===== src/rtl/mdu_hilo_pkg.sv =====
// Shared definitions for the multiply/divide unit and its HI/LO registers.
// Operation encodings, default latencies and the FSM state type.
package mdu_hilo_pkg;

    localparam logic [2:0] MD_MULT  = 3'b000;
    localparam logic [2:0] MD_MULTU = 3'b001;
    localparam logic [2:0] MD_DIV   = 3'b010;
    localparam logic [2:0] MD_DIVU  = 3'b011;
    localparam logic [2:0] MD_MTHI  = 3'b100;
    localparam logic [2:0] MD_MTLO  = 3'b101;

    localparam int MULT_CYCLES_DEF = 5;
    localparam int DIV_CYCLES_DEF  = 10;
    localparam int CNT_W           = 5;

    typedef enum logic {
        ST_IDLE = 1'b0,
        ST_RUN  = 1'b1
    } state_t;

    function automatic logic is_div(input logic [2:0] op);
        return op[1];
    endfunction

endpackage


===== src/rtl/mdu_hilo_if.sv =====
// Execute-stage bundle between the pipeline and the multiply/divide unit.
// The pipeline side is the master; the unit itself is the slave.
interface mdu_hilo_if;

    logic [2:0]  md_op;
    logic        start;
    logic        md_we;
    logic [31:0] src_a;
    logic [31:0] src_b;
    logic        cancel;
    logic        mdm_sel;
    logic [31:0] hilo_rdata;
    logic        busy;
    logic [31:0] hi_q;
    logic [31:0] lo_q;

    modport master (
        output md_op, start, md_we, src_a, src_b, cancel, mdm_sel,
        input  hilo_rdata, busy, hi_q, lo_q
    );

    modport slave (
        input  md_op, start, md_we, src_a, src_b, cancel, mdm_sel,
        output hilo_rdata, busy, hi_q, lo_q
    );

endinterface


===== src/rtl/mdu_hilo_arith.sv =====
// Combinational multiply/divide datapath producing {HI, LO}.
// Signed ops work on magnitudes and fix the sign afterwards.
module mdu_arith
    import mdu_hilo_pkg::*;
(
    input  logic [1:0]  i_op,
    input  logic [31:0] i_a,
    input  logic [31:0] i_b,
    output logic [63:0] o_res
);

    logic        w_signed;
    logic        w_a_neg;
    logic        w_b_neg;
    logic [31:0] w_a_mag;
    logic [31:0] w_b_mag;
    logic [31:0] w_b_div;
    logic [63:0] w_prod_mag;
    logic [63:0] w_prod;
    logic [31:0] w_q_mag;
    logic [31:0] w_r_mag;
    logic [31:0] w_q;
    logic [31:0] w_r;

    assign w_signed = ~i_op[0];
    assign w_a_neg  = w_signed & i_a[31];
    assign w_b_neg  = w_signed & i_b[31];

    always_comb begin
        w_a_mag = w_a_neg ? (~i_a + 32'd1) : i_a;
        w_b_mag = w_b_neg ? (~i_b + 32'd1) : i_b;
        w_prod_mag = {32'd0, w_a_mag} * {32'd0, w_b_mag};
        w_prod = (w_a_neg ^ w_b_neg) ? (~w_prod_mag + 64'd1) : w_prod_mag;
        // Zero divisor is special-cased below; keep the divider well defined.
        w_b_div = (i_b == 32'd0) ? 32'd1 : w_b_mag;
        w_q_mag = w_a_mag / w_b_div;
        w_r_mag = w_a_mag % w_b_div;
        w_q = (w_a_neg ^ w_b_neg) ? (~w_q_mag + 32'd1) : w_q_mag;
        w_r = w_a_neg ? (~w_r_mag + 32'd1) : w_r_mag;
        o_res = w_prod;
        if (i_op[1]) begin
            if (i_b == 32'd0) begin
                o_res = {i_a, 32'hFFFF_FFFF};
            end else begin
                o_res = {w_r, w_q};
            end
        end
    end

endmodule


===== src/rtl/mdu_hilo.sv =====
// Multi-cycle multiply/divide unit with architectural HI/LO registers.
// Result is computed at launch and committed after a fixed busy window.
module mdu_hilo
    import mdu_hilo_pkg::*;
#(
    parameter int MULT_CYCLES = MULT_CYCLES_DEF,
    parameter int DIV_CYCLES  = DIV_CYCLES_DEF
) (
    input  logic       clk,
    input  logic       resetn,
    mdu_hilo_if.slave  bus
);

    localparam logic [CNT_W-1:0] MULT_LOAD = CNT_W'(MULT_CYCLES - 1);
    localparam logic [CNT_W-1:0] DIV_LOAD  = CNT_W'(DIV_CYCLES - 1);

    state_t           r_state;
    logic [CNT_W-1:0] r_cnt;
    logic             r_busy;
    logic [63:0]      r_pend;
    logic [31:0]      r_hi;
    logic [31:0]      r_lo;

    logic [63:0]      w_res;
    logic             w_launch;
    logic             w_mt_wr;

    mdu_arith u_arith (
        .i_op  (bus.md_op[1:0]),
        .i_a   (bus.src_a),
        .i_b   (bus.src_b),
        .o_res (w_res)
    );

    assign w_launch = bus.start & ~bus.md_op[2] & ~bus.cancel;
    // 110/111 are reserved and must not touch HI/LO.
    assign w_mt_wr  = bus.md_we & bus.md_op[2] & ~bus.md_op[1]
                    & ~bus.cancel;

    always_ff @(posedge clk) begin
        if (!resetn) begin
            r_state <= ST_IDLE;
            r_cnt   <= '0;
            r_busy  <= 1'b0;
            r_pend  <= '0;
            r_hi    <= '0;
            r_lo    <= '0;
        end else begin
            unique case (r_state)
                ST_IDLE: begin
                    if (w_launch) begin
                        r_pend  <= w_res;
                        r_cnt   <= is_div(bus.md_op) ? DIV_LOAD : MULT_LOAD;
                        r_busy  <= 1'b1;
                        r_state <= ST_RUN;
                    end else if (w_mt_wr) begin
                        if (bus.md_op[0]) begin
                            r_lo <= bus.src_a;
                        end else begin
                            r_hi <= bus.src_a;
                        end
                    end
                end
                ST_RUN: begin
                    if (bus.cancel) begin
                        r_busy  <= 1'b0;
                        r_cnt   <= '0;
                        r_state <= ST_IDLE;
                    end else if (r_cnt == '0) begin
                        r_hi    <= r_pend[63:32];
                        r_lo    <= r_pend[31:0];
                        r_busy  <= 1'b0;
                        r_state <= ST_IDLE;
                    end else begin
                        r_cnt <= r_cnt - 1'b1;
                    end
                end
                default: begin
                    r_busy  <= 1'b0;
                    r_cnt   <= '0;
                    r_state <= ST_IDLE;
                end
            endcase
        end
    end

    assign bus.hilo_rdata = bus.mdm_sel ? r_lo : r_hi;
    assign bus.busy       = r_busy;
    assign bus.hi_q       = r_hi;
    assign bus.lo_q       = r_lo;

endmodule


===== src/flat_wrapper.sv =====
// flat-port wrapper written by rule: the top's interface ports become plain ports
module mdu_hilo_flat import mdu_hilo_pkg::*;
#(
    parameter int MULT_CYCLES = MULT_CYCLES_DEF,
    parameter int DIV_CYCLES  = DIV_CYCLES_DEF
)
  (clk, resetn, bus_md_op, bus_start, bus_md_we, bus_src_a, bus_src_b, bus_cancel, bus_mdm_sel, bus_hilo_rdata, bus_busy, bus_hi_q, bus_lo_q);
  mdu_hilo_if bus_i ();
  input  logic clk;
  input  logic resetn;
  input wire logic [$bits(bus_i.md_op)-1:0] bus_md_op;
  input wire logic [$bits(bus_i.start)-1:0] bus_start;
  input wire logic [$bits(bus_i.md_we)-1:0] bus_md_we;
  input wire logic [$bits(bus_i.src_a)-1:0] bus_src_a;
  input wire logic [$bits(bus_i.src_b)-1:0] bus_src_b;
  input wire logic [$bits(bus_i.cancel)-1:0] bus_cancel;
  input wire logic [$bits(bus_i.mdm_sel)-1:0] bus_mdm_sel;
  output wire logic [$bits(bus_i.hilo_rdata)-1:0] bus_hilo_rdata;
  output wire logic [$bits(bus_i.busy)-1:0] bus_busy;
  output wire logic [$bits(bus_i.hi_q)-1:0] bus_hi_q;
  output wire logic [$bits(bus_i.lo_q)-1:0] bus_lo_q;
  assign bus_i.md_op = bus_md_op;
  assign bus_i.start = bus_start;
  assign bus_i.md_we = bus_md_we;
  assign bus_i.src_a = bus_src_a;
  assign bus_i.src_b = bus_src_b;
  assign bus_i.cancel = bus_cancel;
  assign bus_i.mdm_sel = bus_mdm_sel;
  assign bus_hilo_rdata = bus_i.hilo_rdata;
  assign bus_busy = bus_i.busy;
  assign bus_hi_q = bus_i.hi_q;
  assign bus_lo_q = bus_i.lo_q;
  mdu_hilo #(.MULT_CYCLES(MULT_CYCLES), .DIV_CYCLES(DIV_CYCLES)) u_core (.clk(clk), .resetn(resetn), .bus(bus_i));
endmodule

===== config.mk =====
export PLATFORM = asap7
export DESIGN_NAME = mdu_hilo_flat
export DESIGN_NICKNAME = d
export VERILOG_FILES = /design/src/rtl/mdu_hilo_pkg.sv /design/src/rtl/mdu_hilo_if.sv /design/src/rtl/mdu_hilo_arith.sv /design/src/rtl/mdu_hilo.sv /design/src/flat_wrapper.sv
export SDC_FILE = /design/constraint.sdc
export NUM_CORES = 2
export LEC_CHECK = 0
export BUFFER_PORTS_ARGS = -buffer_cell BUFx2_ASAP7_75t_R
export CAP_MARGIN = 0
export CORE_MARGIN = 3
export CORE_UTILIZATION = 52
export CORNER = TC
export DETAILED_ROUTE_END_ITERATION = 7
export PLACE_DENSITY = 0.7
export SLEW_MARGIN = 20
export SYNTH_ARGS = -nofsm -noshare
export SYNTH_HDL_FRONTEND = slang
export SYNTH_SLANG_ARGS = --single-unit
export TNS_END_PERCENT = 100

===== constraint.sdc =====
# times in ps, capacitances in fF
create_clock -name clk -period 10960 [get_ports clk]
set_clock_uncertainty 15 [all_clocks]
set_input_delay 1096 -clock clk [delete_from_list [all_inputs] [get_ports clk]]
set_output_delay 1096 -clock clk [all_outputs]
set_load 2 [all_outputs]

==> flow_summary.toml <==
[setup_path]
cpPeakStageDelay_ps = 86
worstPathArrival_ps = 10793
startpoint_type = "input port"
critical_path_class = "input port to register"
path_max_fanout = 34
r2r_slack_ps = 10367
r2r-end = "u_core.r_pend[58]"
r2r-start = "u_core.r_state"
cp_slowest_cell = "OR3x4"
cp-end-kind = "register"
critPathRequiredTime_ps = 11004
reg2regPathDepth = 6
path_common_cell = "XNOR2x2"

[sta]
slew_violations = 0
hold_viol_final = 0
finalCriticalPeriod_ps = 10749
slew_headroom = 0.170
finalCritPeriodShare = 0.981
setup_violations = 0
timing.hold.ws_ps = 44.7
rsz0062_at_grt = "no"
worstMarginPinSlew_ps = 266
clock.fmax_mhz = 93.0
fin_ws_ps = 211

[cts]
cts-root-buf = "BUFx16f"
clk_pin_slew_ps = 13
clkLatencyLatePin_ps = 70
cts_tree = "built"
h-tree-depth = 4
clockBufferDepth = 2
cts_buffers = 17
numClockSinks = 135

[routing]
dr.first_iter.drc_count = 3026
routed_wl_mm = 47.8
drc_errors = 0
ant_nets = 0
num_vias = 124000
wl_per_cell_um = 3.48
drt-vias-per-instance = 9.05
dr.pass1.iters = 8

[placement]
dp_cells = 13700
place_area_um2 = 1490
dp_hpwl_mm = 36.9
gp_congestion = 0.662
io_buffers = 169
dp_slack_ps = -38.2

[status]
status = "completed"

[yosys]
syn_area_um2 = 1520
synth_cell_type_count = 71
synth-seq-cells = 135
synth-async-reset-ratio = 0
synth.avg_cell_area_um2 = 0.113
ys.flop_type = "DFFHQNx1"
synth_warnings = 1
syn-num-nets = 14400
yosysSeqAreaShare = 0.0259
syn_inst = 13500

[layout]
final_net_count = 14100
antenna_cells = 0
drive_gt1_frac = 0.445
syn_to_final_growth_pct = -1.28
final_area_um2 = 1500
final_cell_mix = "INVx1, XNOR2x2, AND2x2, NAND2x1, FAx1"
finalNonFillerCells = 13700
fill_cells = 15900
layout_commonest_cell = "INVx1"

[job]
cap_viol_max_count = 0

[floorplan]
coreArea_um2 = 2900
die_x_um = 60.1
initial_core_util = 0.524
rows = 199
io_pins = 170
die_height_um = 60.1
dieArea_um2 = 3610

[global_route]
grt_pass1_wl_mm = 67.1
track_usage = 0.151
grt_overflow_total = 0
grt_pass1_vias = 105000
grt_max_degree = 87

[hold_path]
hp-start = "u_core.r_cnt[4]"
hold_path_end = "u_core.r_cnt[4]"
holdPathStages = 2
hp-class = "register to register"
[metrics by stage]
| step | TNS [ps] | utilization |
|---|---|---|
| 6_report | 0 | 0.517 |
| 3_3_place_gp | 0 | 0.512 |
| 2_1_floorplan | 0 | - |
| 4_1_cts | 0 | 0.516 |
| 3_5_place_dp | -287 | 0.512 |
| 5_1_grt | 0 | 0.517 |
[layer usage]
layer	up-vias	wire length, um	share of wire	global-route usage
M7	-	17	0.00036	0.000471
M6	6	182	0.0038	0.00259
M5	107	1200	0.025	0.0214
M4	1019	9720	0.20	0.0805
M3	11600	22000	0.46	0.296
M2	69400	14700	0.31	0.337
M1	41900	-	-	-
[critical path: cells and delay by family]
family	cells	cell delay [ps]
fa+ha+maj	15	526
simple gates	94	3594
compound gates	101	3814
buf+inv	20	611
xor+xnor	26	986
[cell usage after synthesis, types with 71 or more instances]
master | instances | share of area
INVx1 | 1803 | 0.052
XNOR2x2 | 1478 | 0.16
AND2x2 | 1084 | 0.062
NAND2x1 | 897 | 0.052
FAx1 | 876 | 0.12
AO21x1 | 691 | 0.040
NOR2x1 | 648 | 0.037
OA21x2 | 630 | 0.042
MAJx2 | 539 | 0.047
OR2x2 | 496 | 0.029
BUFx2 | 373 | 0.018
AND3x1 | 372 | 0.021
OA211x2 | 370 | 0.028
OR3x1 | 352 | 0.020
OAI21x1 | 333 | 0.026
AOI21x1 | 276 | 0.021
XOR2x2 | 229 | 0.024
BUFx6f | 210 | 0.020
BUFx4f | 145 | 0.011
DFFHQNx1 | 135 | 0.026
OR4x1 | 129 | 0.0087
AND4x1 | 119 | 0.0080
OA31x2 | 98 | 0.014
AO221x1 | 85 | 0.0082
NAND3x1 | 84 | 0.0089
AO32x1 | 79 | 0.0061
NOR3x1 | 71 | 0.0075
[state kept, by name (all words and copies together), names as in the netlist]
| name | cells |
|---|---|
| u_core.r_state | 1 |
| u_core.bus.busy | 1 |
| u_core.bus.lo_q | 32 |
| u_core.bus.hi_q | 32 |
| u_core.r_pend | 64 |
| u_core.r_cnt | 5 |
[final cells by class]
class                      instances  area (um^2)  area share
tap                              599         17.5      0.0116
inverter                        1812         79.5      0.0530
clock inverter                    13         3.30     0.00220
sequential                       135         39.4      0.0263
multi-input combinational      10700         1320       0.877
timing repair buffer             408         36.4      0.0242
clock buffer                      19         8.19     0.00546
[cells by family (layout without fill, tap and decap cells)]
| logic type | count (synthesis) | after routing | synth area share |
|---|---|---|---|
| adder cells (fa/ha/maj) | 1432 | 1432 | 0.166 |
| flip-flops | 135 | 135 | 0.0259 |
| buffers and inverters | 2627 | 2252 | 0.109 |
| AO/OA/AOI/OAI | 3007 | 3011 | 0.235 |
| AND/OR/NAND/NOR | 4520 | 4522 | 0.277 |
| XOR/XNOR | 1768 | 1768 | 0.187 |
[worst max-delay path by stage]
| stage | start | endpoint | slack [ps] | cells past startpoint |
|---|---|---|---|---|
| after floorplan | bus_src_b[0] | u_core.r_pend[59] | 987 | 291 |
| after global placement | bus_src_b[3] | u_core.r_pend[26] | 38 | 250 |
| after detailed placement | bus_src_b[3] | u_core.r_pend[26] | -38 | 252 |
| after CTS | bus_src_b[3] | u_core.r_pend[28] | 20 | 252 |
| after global routing | bus_src_b[3] | u_core.r_pend[26] | 10 | 256 |
| final | bus_src_b[3] | u_core.r_pend[28] | 211 | 256 |
[repair_timing]
item,in CTS,in global routing
hold buffers,0,0
hold endpoints to repair,0,0
endpoints found under the setup margin,0,64
setup buffers,0,12
gates resized for setup,0,7
Power is left out: the tool's default activity adds up to more than one toggle a clock period on the data nets, which glitch-free logic cannot reach.
